--- src/rtl/fp_div_result_stage_if.sv ---
// Handshake bundle for fp_div_result_stage: tagged operand requests in,
// tagged quotient results out.
interface fp_div_result_stage_if #(parameter int TAG_W = 4);
  logic             req_valid;
  logic             req_ready;
  logic [31:0]      req_a;
  logic [31:0]      req_b;
  logic [TAG_W-1:0] req_tag;
  logic             res_valid;
  logic             res_ready;
  logic [31:0]      res_data;
  logic [TAG_W-1:0] res_tag;
  logic [3:0]       res_flags;

  modport master (
    output req_valid, req_a, req_b, req_tag, res_ready,
    input  req_ready, res_valid, res_data, res_tag, res_flags
  );

  modport slave (
    input  req_valid, req_a, req_b, req_tag, res_ready,
    output req_ready, res_valid, res_data, res_tag, res_flags
  );
endinterface

--- src/rtl/fp_div_result_stage.sv ---
// Completion stage for the fixed-latency fp32 divider: classifies operands, tracks
// them alongside the divider, merges its mantissa and buffers results in order.
module fp_div_result_stage #(
  parameter int TAG_W   = 4,
  parameter int DEPTH   = 4,
  parameter int DIV_LAT = 2
) (
  input  logic                 clk,
  input  logic                 rst_n,
  input  logic [31:0]          div_c,
  fp_div_result_stage_if.slave bus
);
  localparam int AW = $clog2(DEPTH);

  typedef struct packed {
    logic              vld;
    logic [TAG_W-1:0]  tag;
    logic              special;
    logic [31:0]       sres;
    logic [3:0]        flags;   // {nv, dz, of, uf}
    logic              s;
    logic signed [9:0] e;
  } stage_t;

  typedef struct packed {
    logic [TAG_W-1:0] tag;
    logic [3:0]       flags;
    logic [31:0]      data;
  } ent_t;

  stage_t pipe_q [DIV_LAT];
  stage_t pipe_d [DIV_LAT];
  stage_t st_d, tail;
  ent_t   mem_q [DEPTH];
  ent_t   push_ent, head;

  logic [AW-1:0] wptr_q, wptr_d, rptr_q, rptr_d;
  logic [AW:0]   cnt_q, cnt_d;
  logic [7:0]    inflight;
  logic          accept, push, pop;
  logic          unused_div_hi;

  logic [7:0]  ea, eb;
  logic [22:0] fa, fb;
  logic        a_zero, b_zero, a_inf, b_inf, a_nan, b_nan, s;

  assign unused_div_hi = ^div_c[31:23];

  always_comb begin
    inflight = '0;
    for (int i = 0; i < DIV_LAT; i++) inflight = inflight + 8'(pipe_q[i].vld);
  end

  // Credits cover both buffered results and those still inside the divider.
  assign bus.req_ready = (8'(cnt_q) + inflight) < 8'(DEPTH);
  assign accept        = bus.req_valid && bus.req_ready;

  assign ea = bus.req_a[30:23];
  assign eb = bus.req_b[30:23];
  assign fa = bus.req_a[22:0];
  assign fb = bus.req_b[22:0];
  assign a_zero = (ea == 8'd0);
  assign b_zero = (eb == 8'd0);
  assign a_inf  = (ea == 8'hFF) && (fa == '0);
  assign b_inf  = (eb == 8'hFF) && (fb == '0);
  assign a_nan  = (ea == 8'hFF) && (fa != '0);
  assign b_nan  = (eb == 8'hFF) && (fb != '0);
  assign s      = bus.req_a[31] ^ bus.req_b[31];

  always_comb begin
    st_d     = '0;
    st_d.vld = accept;
    st_d.tag = bus.req_tag;
    st_d.s   = s;
    // One-step normalisation in the divider when the dividend mantissa is smaller.
    st_d.e   = $signed({2'b00, ea}) - $signed({2'b00, eb}) + 10'sd127
             - $signed({9'd0, (fa < fb)});
    if (a_nan || b_nan || (a_zero && b_zero) || (a_inf && b_inf)) begin
      st_d.special = 1'b1;
      st_d.sres    = 32'h7FC0_0000;
      st_d.flags   = 4'b1000;
    end else if (b_zero && !a_inf) begin
      st_d.special = 1'b1;
      st_d.sres    = {s, 8'hFF, 23'd0};
      st_d.flags   = 4'b0100;
    end else if (a_inf) begin
      st_d.special = 1'b1;
      st_d.sres    = {s, 8'hFF, 23'd0};
    end else if (a_zero || b_inf) begin
      st_d.special = 1'b1;
      st_d.sres    = {s, 8'h00, 23'd0};
    end
  end

  always_comb begin
    pipe_d[0] = st_d;
    for (int i = 1; i < DIV_LAT; i++) pipe_d[i] = pipe_q[i-1];
  end

  always_ff @(posedge clk or negedge rst_n) begin
    if (!rst_n) begin
      for (int i = 0; i < DIV_LAT; i++) pipe_q[i] <= '0;
    end else begin
      for (int i = 0; i < DIV_LAT; i++) pipe_q[i] <= pipe_d[i];
    end
  end

  assign tail = pipe_q[DIV_LAT-1];
  assign push = tail.vld;
  assign pop  = bus.res_ready && (cnt_q != '0);

  always_comb begin
    push_ent       = '0;
    push_ent.tag   = tail.tag;
    if (tail.special) begin
      push_ent.data  = tail.sres;
      push_ent.flags = tail.flags;
    end else if (tail.e >= 10'sd255) begin
      push_ent.data  = {tail.s, 8'hFF, 23'd0};
      push_ent.flags = 4'b0010;
    end else if (tail.e <= 10'sd0) begin
      push_ent.data  = {tail.s, 8'h00, 23'd0};
      push_ent.flags = 4'b0001;
    end else begin
      push_ent.data  = {tail.s, tail.e[7:0], div_c[22:0]};
    end
  end

  always_comb begin
    wptr_d = push ? wptr_q + AW'(1) : wptr_q;
    rptr_d = pop  ? rptr_q + AW'(1) : rptr_q;
    cnt_d  = cnt_q;
    if (push && !pop)      cnt_d = cnt_q + 1'b1;
    else if (!push && pop) cnt_d = cnt_q - 1'b1;
  end

  always_ff @(posedge clk or negedge rst_n) begin
    if (!rst_n) begin
      wptr_q <= '0;
      rptr_q <= '0;
      cnt_q  <= '0;
    end else begin
      wptr_q <= wptr_d;
      rptr_q <= rptr_d;
      cnt_q  <= cnt_d;
    end
  end

  always_ff @(posedge clk) begin
    if (push) mem_q[wptr_q] <= push_ent;
  end

  // Storage is not reset, so the head is masked while the FIFO is empty.
  assign head          = mem_q[rptr_q];
  assign bus.res_valid = (cnt_q != '0);
  assign bus.res_data  = bus.res_valid ? head.data  : '0;
  assign bus.res_tag   = bus.res_valid ? head.tag   : '0;
  assign bus.res_flags = bus.res_valid ? head.flags : '0;
endmodule

--- src/flat_wrapper.sv ---
// flat-port wrapper written by rule: the top's interface ports become plain ports
module fp_div_result_stage_flat 
#(
  parameter int TAG_W   = 4,
  parameter int DEPTH   = 4,
  parameter int DIV_LAT = 2
)
  (clk, rst_n, div_c, bus_req_valid, bus_req_a, bus_req_b, bus_req_tag, bus_res_ready, bus_req_ready, bus_res_valid, bus_res_data, bus_res_tag, bus_res_flags);
  fp_div_result_stage_if #(.TAG_W(TAG_W)) bus_i ();
  input  logic clk;
  input  logic rst_n;
  input  logic [31:0] div_c;
  input wire logic [$bits(bus_i.req_valid)-1:0] bus_req_valid;
  input wire logic [$bits(bus_i.req_a)-1:0] bus_req_a;
  input wire logic [$bits(bus_i.req_b)-1:0] bus_req_b;
  input wire logic [$bits(bus_i.req_tag)-1:0] bus_req_tag;
  input wire logic [$bits(bus_i.res_ready)-1:0] bus_res_ready;
  output wire logic [$bits(bus_i.req_ready)-1:0] bus_req_ready;
  output wire logic [$bits(bus_i.res_valid)-1:0] bus_res_valid;
  output wire logic [$bits(bus_i.res_data)-1:0] bus_res_data;
  output wire logic [$bits(bus_i.res_tag)-1:0] bus_res_tag;
  output wire logic [$bits(bus_i.res_flags)-1:0] bus_res_flags;
  assign bus_i.req_valid = bus_req_valid;
  assign bus_i.req_a = bus_req_a;
  assign bus_i.req_b = bus_req_b;
  assign bus_i.req_tag = bus_req_tag;
  assign bus_i.res_ready = bus_res_ready;
  assign bus_req_ready = bus_i.req_ready;
  assign bus_res_valid = bus_i.res_valid;
  assign bus_res_data = bus_i.res_data;
  assign bus_res_tag = bus_i.res_tag;
  assign bus_res_flags = bus_i.res_flags;
  fp_div_result_stage #(.TAG_W(TAG_W), .DEPTH(DEPTH), .DIV_LAT(DIV_LAT)) u_core (.clk(clk), .rst_n(rst_n), .div_c(div_c), .bus(bus_i));
endmodule
--- config.mk ---
export PLATFORM = asap7
export DESIGN_NAME = fp_div_result_stage_flat
export DESIGN_NICKNAME = d
export VERILOG_FILES = /design/src/rtl/fp_div_result_stage_if.sv /design/src/rtl/fp_div_result_stage.sv /design/src/flat_wrapper.sv
export SDC_FILE = /design/constraint.sdc
export NUM_CORES = 1
export LEC_CHECK = 0
export BUFFER_PORTS_ARGS = -buffer_cell BUFx4_ASAP7_75t_R
export CORE_ASPECT_RATIO = 2
export CORE_UTILIZATION = 45
export CORNER = BC
export CTS_CLUSTER_DIAMETER = 20
export DETAILED_ROUTE_END_ITERATION = 6
export MAX_ROUTING_LAYER = M5
export PLACE_DENSITY = 0.64
export SLEW_MARGIN = 5
export SYNTH_ARGS = -nofsm -noshare
export SYNTH_HDL_FRONTEND = slang
export SYNTH_SLANG_ARGS = --single-unit
--- constraint.sdc ---
# times in ps, capacitances in fF
create_clock -name clk -period 230 [get_ports clk]
set_input_delay 34.5 -clock clk [delete_from_list [all_inputs] [get_ports clk]]
set_output_delay 34.5 -clock clk [all_outputs]
set_load 3 [all_outputs]
Yosys cells after proc, flatten, opt, wreduce, memory -nomap -nowiden
Memory sizes are Yosys's and may differ from the RTL's. Cells that the tools add are included.

Add/sub/neg operators: 9. Multipliers: 0. Div/mod/pow operators: 0. $lt $le $gt $ge: 4. Equal/unequal tests: 2. Shift-type cells: 0. Multiplexer cells: 16. Bitwise operators: 1. Reduce and logical (&&, ||, !) cells: 26.

Operator list (number): two-way mux 33 bit (3); logical NOT 23 bit (2); nonzero test 23 bit (2); two-way mux 37 bit (1); two-way mux 36 bit (1); two-way mux 34 bit (1); two-way mux 32 bit (1); two-way mux 31 bit (1); < comparator 23 bit (1); == test 8 bit, second input constant (2); logical NOT 8 bit (2); logical AND 1 bit (11); adder 10 x 8 -> 10 bit, second input constant (1); greater-or-equal comparator 10 x 9 -> 1 bit, second input constant (1); less-or-equal comparator 10 x 1 -> 1 bit, second input constant (1); subtractor 10 x 2 -> 10 bit (1); two-way mux 3 bit (3); subtractor 8 x 8 -> 9 bit (1); adder 3 x 8 -> 8 bit (1); < comparator 8 x 3 -> 1 bit, second input constant (1); two-way mux 4 bit (2); adder 2 x 1 -> 2 bit, second input constant (2); logical OR 1 bit (4); adder 3 x 1 -> 3 bit, second input constant (1); other kinds (7) (11).

Flip-flop bits (word level): 113. Bits in latches: 0. Bits in writable memories: 160. Memory bits (read-only): 0. Memories: 1.

Memories: u_core.mem_q (depth 4, bits a word 40, rd ports 1, clocked after memory_dff 0, wr ports 1, line fp_div_result_stage.sv:34) `ent_t mem_q [DEPTH];`.

Logic depth before layout (Yosys ltp)
Gate-level depths: netlist of run 1.

Word-level depth: 7. Gate-level depth with buffers: 11. Gate-level depth less buffers: 11.

Worst setup path after synthesis of run 1
Ideal clock, no wire load.

Path kind: input to register. Start point: in bus_req_a[23]. End point: reg, netlist name u_core.pipe_d[8]. Setup time: 15.2 ps. Data arrival time: 243.6 ps. Path slack: -28.7 ps. Cell stages on the path: 11. Path through: INVx1 NAND2x1 FAx1 FAx1 MAJx2 MAJx2 MAJx2 MAJx2 XNOR2x2 AO21x1 XNOR2x1.

RTL lines: start: declaration (line flat_wrapper.sv:14) `input wire logic [$bits(bus_i.req_a)-1:0] bus_req_a;`.

Worst setup path in the final report of run 1
Start point: reg u_core.rptr_q[0]. End point: out bus_res_data[10].

Longest elaborated chain between the ends: 2.

Ends and longest elaborated chain: start: declaration (line fp_div_result_stage.sv:37) `logic [AW-1:0] wptr_q, wptr_d, rptr_q, rptr_d;`; start signal: assignment (line fp_div_result_stage.sv:144) `rptr_q <= rptr_d;`; memory read (4 x 40 bit); two-way mux 32 bit (line fp_div_result_stage.sv:156) `assign bus.res_data = bus.res_valid ? head.data : '0;`; end: declaration (line flat_wrapper.sv:20) `output wire logic [$bits(bus_i.res_data)-1:0] bus_res_data;`.

Every way passes these cells.

==> results of run 1 <==
==> cells by family (layout without fill, tap and decap cells) <==
kind of cell / count (synthesis) / count (layout) / share of synthesized area
buffers and inverters: 230 / 446 / 0.0813
AOI/OAI and AO/OA: 340 / 340 / 0.234
other: 1 / 49 / 0.000286
and+or+nand+nor: 345 / 345 / 0.203
DFF: 209 / 209 / 0.426
xor gates and xnor gates: 39 / 39 / 0.0419
adders and majority gates: 14 / 14 / 0.0130
==> flip-flops by register name, summed over array words and instances, names as in the netlist <==
signal / count
u_core.push: 1
u_core.pipe_q: 20
u_core.wptr_q: 2
u_core.rptr_q: 2
u_core.mem_q: 160
u_core.cnt_q: 3
u_core.pipe_d: 21
==> timing repair <==
action                     in CTS  in global routing
pin swaps                       0                 16
hold buffers                   28                  3
setup buffers                   7                  2
setup endpoints to repair      42                 50
gates resized for setup        51                 47
hold endpoints to repair       77                  4
gates cloned                    7                  4
==> through the flow <==
stage	TNS (ps)	setup WS [ps]	hold slack, ps	utilization	std cells
2_1_floorplan	-56.9	-23.5	17.6	-	1226
3_3_place_gp	-344	-49.2	31.0	0.529	1564
3_5_place_dp	-366	-51.4	31.1	0.529	1564
4_1_cts	-1067	-30.2	0.162	0.560	1625
5_1_grt	-1459	-42.2	0.0298	0.568	1634
6_report	-1151	-37.6	-0.794	0.568	1634
==> critical path, cell delays in order (launching register included) <==
cell and delay [ps]:
DFFASRHQNx1 43, BUFx6f 21, BUFx24 22, NAND2x2 17
OA211x2 21, OA21x2 15, BUFx4 19
==> cell type report <==
cell class	instances	area, um^2	area share
tie	49	2.14	0.0112
sequential	209	65.2	0.342
tap	192	5.60	0.0293
multi-input combinational	738	76.1	0.399
clock inverter	2	0.481	0.00252
clock buffer	17	4.33	0.0227
inverter	152	6.75	0.0354
timing repair buffer	275	30.2	0.158
==> layer usage <==
| layer | GRT usage | share of wire | wire [um] | vias up |
|---|---|---|---|---|
| M7 | - | 0 | 0 | - |
| M2 | 0.211 | 0.40 | 1280 | 5962 |
| M5 | 0.0149 | 0.022 | 72 | 0 |
| M4 | 0.0146 | 0.071 | 230 | 56 |
| M3 | 0.193 | 0.51 | 1640 | 486 |
| M1 | - | - | - | 4366 |
| M6 | - | 0 | 0 | 0 |
==> layout by cell type, fill, tap and decap left out, types with 7 or more instances in the layout <==
cell	count
OA211x2	86
BUFx12f	9
INVx1	151
BUFx4	109
NAND2x2	13
AOI21x1	12
BUFx3	77
OAI21x1	11
AND3x1	57
XNOR2x1	11
MAJx2	12
NAND2x1	119
XNOR2x2	21
DFFHQNx1	160
OR5x1	7
AO21x1	115
OR3x1	7
TIEHIx1	49
NOR2x1	62
BUFx2	32
AND4x1	9
AND2x2	46
OA21x2	93
OR4x1	11
AO22x1	8
DFFASRHQNx1	49
BUFx6f	41
XOR2x2	7
BUFx16f	12
==> worst min-delay path by stage <==
stage               cells past startpoint            endpoint
finish                                  2   u_core.pipe_d[49]
global route                            3   u_core.pipe_d[48]
CTS                                     3  u_core.mem_q[3][6]
detailed placement                      1    u_core.pipe_q[1]
global placement                        1    u_core.pipe_q[0]
floorplan                               0     u_core.cnt_q[0]
==> power groups by stage <==
stage	Combinational (W)	Sequential (W)	Clock (W)
floorplan	0.00297	0.00260	0
global placement	0.00380	0.00264	0
detailed placement	0.00383	0.00265	0
CTS	0.00416	0.00259	0.00103
global route	0.00452	0.00262	0.00106
finish	0.00435	0.00259	0.00102
==> run metrics, run 1 <==
status=complete, but fails checks; violated checks=hold timing, setup timing; worst r2r src=u_core.pipe_q[0]; Critical path origin=u_core.rptr_q[0]; RSZ-0062 raised after global routing=yes; Max Fanout on Critical Path=20; Die Y=approximately 28 um; Routed Antenna Nets=0; clock power share=0.128; most common cell in the netlist=DFFHQNx1; top post-synthesis cells by count=DFFHQNx1 (160), INVx1 (152), NAND2x1 (131); cell taking the most area after synthesis=DFFHQNx1; Core Region=336 um^2; FILL cells=1,732; DPL Wire Length=2160 um; Fin Hold WS=-0.794 ps; port bufs=between 100 and 150; type of the worst setup path=flop to output port; via count=10.9k; DR iter-0 viols=roughly 140; Placed Instance Area=178 um^2; Pwr Total=approximately 0.008 W; Worst-path clk slew=roughly 14 ps; crit path launch type=flop; TritonCTS Buffers=12; final number of hold-violating endpoints=2; Initial Utilization=0.455; total global-route track usage=0.117; worst-case clock skew=around 5.9 ps; Post-synth top flop=DFFHQNx1; Layout Nets=1,543; Wirelength per Cell=just under 2 um; clock sinks=209; DRC viols=0; full die area=422 um^2; Net Switching=0.00276 W; Gate power share=0.547; share of the yosys chip area belonging to registers=0.426; Synth Warn #=1; total inserted antenna cells=0; async set or reset register ratio after synthesis=0.234; Pwr Density=between 40,000 and 50,000 nW/um^2; worst-case clock buffer depth=3; Site Rows=between 90 and 100; pins over their slew limit=0; P_int=approximately 0.0052 W; FF+latch count, synth=~210; worst-case reg-to-reg path depth=8; Post-Synthesis Cells=between 1k and 1.5k; Mapped Area=153 um^2; largest net degree at the start of global routing=50; final wirelength=~3200 um; final instance area=around 190 um^2; post-synth cell types=39; WP data arrival=roughly 230 ps; minimum clock period=about 270 ps; Slew Limit Headroom=0.715; H-tree levels=1; FMAX=about 3700 MHz; reg-to-reg slack, setup=between 7 and 8 ps; max-cap violation count=0; worst hold-check path type=primary input to async pin; synth top area cells=DFFHQNx1 (31%), DFFASRHQNx1 (12%), NAND2x1 (7.5%); vias in the first global route=between 10k and 15k; gpl congestion=around 0.59; First-pass DRT Iterations=4; Yosys top cell area share=0.305; CTS tree=built; CP endpoint=bus_res_data[10]; Seq pwr share=0.326; Sw Ratio=0.346; r2r endpoint=u_core.mem_q[0][30]; CP required=196 ps; final setup margin=-37.6 ps; Leak=roughly 120 nW; vias per inst=around 6.7; Worst-Margin Slew=91.2 ps; Syn Area/Cell=roughly 0.13 um^2; final setup fails=40; crit end category=output port; fin crit share=1.16; Die X-Extent=approximately 15 um; Layout area overhead=24.7%; first-pass GRT wire length=approximately 5000 um; share of post-route cells with drive strength above 1=0.406; clock root buffer master=BUFx8; global route overflow=0; Skew-Pair Late Insertion Delay=about 60 ps; io pins=about 150; VDD IR max=14.1 mV
(Power assumes the default switching activity.)
==> inputs of run 2 (changes only) <==
CELL_PAD_IN_SITES_DETAIL_PLACEMENT = 2   (was not set)
CELL_PAD_IN_SITES_GLOBAL_PLACEMENT = 2   (was not set)
CORE_UTILIZATION = 35   (was 45)
MAX_ROUTING_LAYER = not set   (was M5)
PLACE_DENSITY = 0.74   (was 0.64)
==> run 2 against run 1 <==
The flow finishes with violations (setup timing). Sequential power about the same. Die area increased by 25%. Critical path depth increased by 1. Via count increased by 2.1%. Worst hold slack improved by 3.9 ps.
==> run metrics, run 2 (synthesis results as in run 1) <==
status=complete, but fails checks (unchanged); violated checks=setup timing (was hold timing, setup timing); Skew-Pair Late Insertion Delay=60 ps (was 61 ps); Sw Ratio=0.349 (was 0.346); Placed Instance Area=179 um^2 (was 178 um^2); clock power share=0.110 (was 0.128); Layout Nets=1,568 (was 1,543); global route overflow=0 (unchanged); Pwr Total=0.00814 W (was 0.00796 W); Most flops, register=u_core.mem_q (unchanged); Max Fanout on Critical Path=6 (was 20); crit path launch type=flop (unchanged); First-pass DRT Iterations=3 (was 4); full die area=530 um^2 (was 422 um^2); Pwr Density=41,800 nW/um^2 (was 41,700 nW/um^2); vias per inst=6.59 (was 6.65); Worst-path clk slew=17 ps (was 14 ps); Leak=122 nW (was 119 nW); WP data arrival=234 ps (was 233 ps); max FFs per register=160 (unchanged); clock root buffer master=BUFx8 (unchanged); CP max-delay cell=DFFASRHQNx1 (unchanged); TritonCTS Buffers=11 (was 12); type of the worst setup path=flop to output port (unchanged); Net Switching=0.00284 W (was 0.00276 W); VDD IR max=10.9 mV (was 14.1 mV); worst-case clock skew=6.15 ps (was 5.90 ps); Die X-Extent=16.8 um (was 15.0 um); final instance area=195 um^2 (was 191 um^2); pins over their slew limit=0 (unchanged); largest net degree at the start of global routing=46 (was 50); most frequent cells in the layout=DFFHQNx1 (160), INVx1 (151), NAND2x1 (117) (was DFFHQNx1 (160), INVx1 (151), NAND2x1 (119)); worst-case reg-to-reg path depth=8 (unchanged); crit end category=output port (unchanged); CP required=196 ps (about the same); final wirelength=3900 um (was 3230 um); Gate power share=0.570 (was 0.547); final number of hold-violating endpoints=0 (was 2); clock sinks=209 (unchanged); leading cell type in the layout, fill and taps excluded=DFFHQNx1 (unchanged); Wirelength per Cell=2.32 um (was 1.97 um); RSZ-0062 raised after global routing=yes (unchanged); total inserted antenna cells=0 (unchanged); Hold Path Cell Cnt=3; P_int=0.00530 W (was 0.00521 W); gpl congestion=0.537 (was 0.590); Site Rows=109 (was 96); Slew Limit Headroom=0.636 (was 0.715); worst hold-check path type=primary input to flop (was primary input to async pin); via count=11.1k (was 10.9k); minimum clock period=268 ps (about the same); port bufs=136 (unchanged); fin crit share=1.17 (was 1.16); DRC viols=0 (unchanged); Routed Antenna Nets=0 (unchanged); H-tree levels=1 (unchanged); Die Y=31.6 um (was 28.1 um); DPL Wire Length=2620 um (was 2160 um); Worst-Margin Slew=117 ps (was 91.2 ps); Critical path origin=u_core.rptr_q[0] (unchanged); critical path depth=7 (was 6); share of post-route cells with drive strength above 1=0.417 (was 0.406); Initial Utilization=0.353 (was 0.455); max-cap violation count=0 (unchanged); worst-case clock buffer depth=3 (unchanged); DR iter-0 viols=163 (was 135); worst r2r src=u_core.pipe_q[3] (was u_core.pipe_q[0]); Core Region=434 um^2 (was 336 um^2); hold_sp=div_c[18]; vias in the first global route=11.6k (was 10.5k); Seq pwr share=0.320 (was 0.326); CP top delay family=buffers and inverters (unchanged); critical path's largest stage delay=48 ps (was 43 ps); final setup margin=-38.4 ps (was -37.6 ps); FMAX=3730 MHz (was 3740 MHz); Layout area overhead=27.2% (was 24.7%); crit path buf inv count=4 (was 3); total global-route track usage=0.0883 (was 0.117); CTS tree=built (unchanged); io pins=146 (unchanged); worst-path cell chain=BUFx6f > BUFx12f > BUFx12f > NAND2x2 > OA211x2 > OA21x2 > BUFx6f (was BUFx6f > BUFx24 > NAND2x2 > OA211x2 > OA21x2 > BUFx4); FILL cells=2,719 (was 1,732); final setup fails=40 (unchanged); Core Util, Final=0.448 (was 0.568); first-pass GRT wire length=6030 um (was 5060 um); setup total negative slack=-1297 ps (was -1151 ps)
run 2: cell count changes in the layout (fill, tap and decap cells not counted), sizes merged:
| cell | before | now |
|---|---|---|
| BUF | 292 | 316 |
| CKINVDC | 1 | 0 |
| INV | 153 | 154 |
run 2: worst register-to-register path: stages, from the launching register on:
cell and delay [ps]:
DFFASRHQNx1 47, OR4x1 27, OR5x1 36, AOI21x1 14, BUFx6f 16, NOR2x2 12, BUFx6f 21, AND2x2 30
AO21x1 15
run 2: layout make-up:
type                    instances  area (um^2)  area share
clock buffers                  15         3.62      0.0186
well taps                     218         6.36      0.0327
tie cells                      49         2.14      0.0110
multi-input cells             738         76.2       0.392
flip-flops and latches        209         65.2       0.335
inverters                     152         6.77      0.0348
clock inverters                 2        0.131    0.000675
repair buffers                301         34.1       0.175
run 2: routing by layer:
layer	GRT usage	vias up	wire, um
M1	-	4417	-
M2	0.166	6286	1330
M3	0.221	347	2270
M4	0.0179	51	226
M5	0.0148	0	72
M6	0	0	0
M7	0	-	0
run 2: path summary, 6_finish.rpt:
path | endpoint | slack (ps)
max | bus_res_data[19] | -38
min reg2reg | u_core.pipe_q[46] | 26
max reg2reg | u_core.mem_q[0][2] | 7
max in group asynchronous | u_core.pipe_q[50] | 178
min in group asynchronous | u_core.wptr_q[1] | 6
min | u_core.mem_q[3][18] | 3
run 2: stage by stage:
stage	std cells	worst slack, ps	hold slack [ps]
2_1_floorplan	1226	-23.5	17.6
3_3_place_gp	1597	-54.5	30.9
3_5_place_dp	1597	-58.8	31.4
4_1_cts	1670	-37.2	0.543
5_1_grt	1684	-46.5	0.212
6_report	1684	-38.4	3.06
run 2: power groups by stage:
stage               logic (W)  registers [W]  clock network [W]
finish                0.00463        0.00260           0.000899
global placement      0.00390        0.00264                  0
CTS                   0.00452        0.00261           0.000914
detailed placement    0.00394        0.00264                  0
floorplan             0.00297        0.00260                  0
global route          0.00483        0.00263           0.000951
run 2: repair_timing:
item / 4_1_cts / 5_1_grt
hold buffers: 37 / 1
gates cloned: 14 / 4
endpoints found under the setup margin: 41 / 96
setup buffers: 5 / 9
pin swaps: 9 / 10
resized for setup: 115 / 23
endpoints found under the hold margin: 89 / 2
==> inputs of run 3 (changes only) <==
SETUP_SLACK_MARGIN = 20.0   (was not set)
==> run 3 against run 2 <==
The flow still finishes with violations (setup timing). Worst hold slack gained 0.30 ps. Critical endpoint is now bus_res_data[18]. Maximum frequency down 0.16%. Sequential cell count unchanged. Power up 2.2%. Via count grew 2.0%. Sequential power barely moved. Sequential share of layout area is 0.61 points lower. Largest power group unchanged. First-iteration DRC count fell by 17%.
==> run metrics, run 3 (synthesis results as in run 1) <==
Routed Antenna Nets=0 (unchanged); hold_sp=div_c[4] (was div_c[18]); DPL Wire Length=2620 um (about the same); pre-CTS setup slack=-59.5 ps (was -58.8 ps); crit path launch type=flop (unchanged); max-cap violation count=0 (unchanged); worst-path cell chain=BUFx10 > BUFx12f > NAND2x1 > OA211x2 > OA21x2 > BUFx6f (was BUFx6f > BUFx12f > BUFx12f > NAND2x2 > OA211x2 > OA21x2 > BUFx6f); register area=65.2 um^2 (unchanged); status=complete, but fails checks (unchanged); VDD IR max=11.8 mV (was 10.9 mV); crit end category=output port (unchanged); Leak=126 nW (was 122 nW); Site Rows=109 (unchanged); leading cell type in the layout, fill and taps excluded=DFFHQNx1 (unchanged); Worst-path clk slew=16 ps (was 17 ps); final number of hold-violating endpoints=0 (unchanged); first-pass GRT wire length=6050 um (was 6030 um); vias per inst=6.65 (was 6.59); Max Fanout on Critical Path=10 (was 6); share of post-route cells with drive strength above 1=0.420 (was 0.417); WP data arrival=234 ps (about the same); total inserted antenna cells=0 (unchanged); fin crit share=1.17 (about the same); DRC viols=0 (unchanged); Layout Nets=1,584 (was 1,568); FILL cells=2,742 (was 2,719); io pins=146 (unchanged); Most flops, register=u_core.mem_q (unchanged); minimum clock period=269 ps (was 268 ps); critical path's largest stage delay=46 ps (was 48 ps); reg-to-reg slack, setup=6 ps (was 7 ps); largest net degree at the start of global routing=39 (was 46); First-pass DRT Iterations=4 (was 3); worst r2r src=u_core.pipe_q[0] (was u_core.pipe_q[3]); RSZ-0062 raised after global routing=yes (unchanged); Worst-Margin Slew=108 ps (was 117 ps); Placed Instance Area=179 um^2 (about the same); Skew-Pair Late Insertion Delay=63 ps (was 60 ps); Fin Hold WS=3.36 ps (was 3.06 ps); clock sinks=209 (unchanged); CP required=196 ps (about the same); multi-input logic area=77.0 um^2 (was 76.2 um^2); worst-case clock buffer depth=3 (unchanged); worst-case clock skew=7.01 ps (was 6.15 ps); Core Region=434 um^2 (unchanged); Pwr Density=42,000 nW/um^2 (was 41,800 nW/um^2); Hold Path Cell Cnt=3 (unchanged); max FFs per register=160 (unchanged); vias in the first global route=11.8k (was 11.6k); global route overflow=0 (unchanged); DR iter-0 viols=136 (was 163); clock root buffer master=BUFx8 (unchanged); r2r endpoint=u_core.mem_q[1][22] (was u_core.mem_q[0][2]); worst-case reg-to-reg path depth=9 (was 8); CTS tree=built (unchanged); Die Y=31.6 um (unchanged); type of the worst setup path=flop to output port (unchanged); final setup fails=40 (unchanged); Die X-Extent=16.8 um (unchanged); Slew Limit Headroom=0.662 (was 0.636); Initial Utilization=0.353 (unchanged); gpl congestion=0.534 (was 0.537); full die area=530 um^2 (unchanged); TritonCTS Buffers=12 (was 11); via count=11.3k (was 11.1k); Layout area overhead=29.5% (was 27.2%); final instance area=198 um^2 (was 195 um^2); port bufs=136 (unchanged); violated checks=setup timing (unchanged); worst hold-check path type=primary input to flop (unchanged); final setup margin=-38.8 ps (was -38.4 ps); H-tree levels=1 (unchanged); CP max-delay cell=DFFASRHQNx1 (unchanged); final wirelength=3980 um (was 3900 um); pins over their slew limit=0 (unchanged); Wirelength per Cell=2.34 um (was 2.32 um); Core Util, Final=0.457 (was 0.448); FMAX=3720 MHz (was 3730 MHz); most frequent cells in the layout=DFFHQNx1 (160), INVx1 (149), NAND2x1 (126) (was DFFHQNx1 (160), INVx1 (151), NAND2x1 (117)); Hold Path End=u_core.mem_q[1][4] (was u_core.mem_q[3][18]); total global-route track usage=0.0888 (was 0.0883)
## run 3: changes by cell type in the layout (fill, tap and decap cells not counted), moves of 2 or more
cell / change
BUFx3: +11
NAND2x1: +9
INVx1: -2
AND2x4: +22
NAND2x2: -9
INVx3: +3
BUFx12f: +5
AND2x2: -22
BUFx6f: +11
BUFx4: -11
## run 3: timing repair
action	in CTS	in global routing
hold buffers	38	1
hold endpoints to repair	89	1
endpoints found under the setup margin	111	171
pin swaps	72	48
setup buffers	15	9
resized for setup	142	51
cloned	13	8
## run 3: worst max-delay path by stage
stage                                start               end  slack (ps)  cells past startpoint
after floorplan              bus_req_a[23]  u_core.pipe_d[8]         -23                     11
after global placement       bus_req_a[23]  u_core.pipe_d[8]         -56                     12
after detailed placement     bus_req_a[23]  u_core.pipe_d[8]         -60                     12
after CTS                 u_core.rptr_q[0]  bus_res_flags[2]         -39                      7
after global routing      u_core.rptr_q[0]  bus_res_data[22]         -48                      7
final                     u_core.rptr_q[0]  bus_res_data[18]         -39                      6
## run 3: layer usage
metal	GRT usage	share of wire	vias up	wire, um
M1	-	-	4450	-
M5	0.0153	0.017	0	68
M2	0.163	0.35	6483	1390
M3	0.224	0.58	339	2310
M4	0.0175	0.052	54	205
M7	0	0	-	0
M6	0	0	0	0
## run 3: critical path, delay by kind of cell (launching register included)
kind	cells	cell delay [ps]
simple gates	1	6
buf+inv	3	57
compound gates	2	46
flops	1	46
## run 3: layout make-up
cell class | count | area share
well taps | 218 | 0.0321
tie cells | 49 | 0.0108
clock buffers | 16 | 0.0215
inverters | 152 | 0.0343
flip-flops and latches | 209 | 0.329
multi-input cells | 738 | 0.389
clock inverters | 4 | 0.00324
repair buffers | 316 | 0.180
## run 3: per-stage QoR
step                instances  TNS (ps)  power, W
CTS                      1684     -1378   0.00816
floorplan                1226     -56.9   0.00558
finish                   1702     -1356   0.00832
global route             1702     -1726   0.00859
detailed placement       1598      -370   0.00656
global placement         1598      -339   0.00651
## run 3: power by group
group	leakage (nW)	internal [W]	switching (W)
Sequential	30.4	0.00225	0.000335
Combinational	91.0	0.00264	0.00205
Clock	4.51	0.000529	0.000505
Total	126	0.00542	0.00289
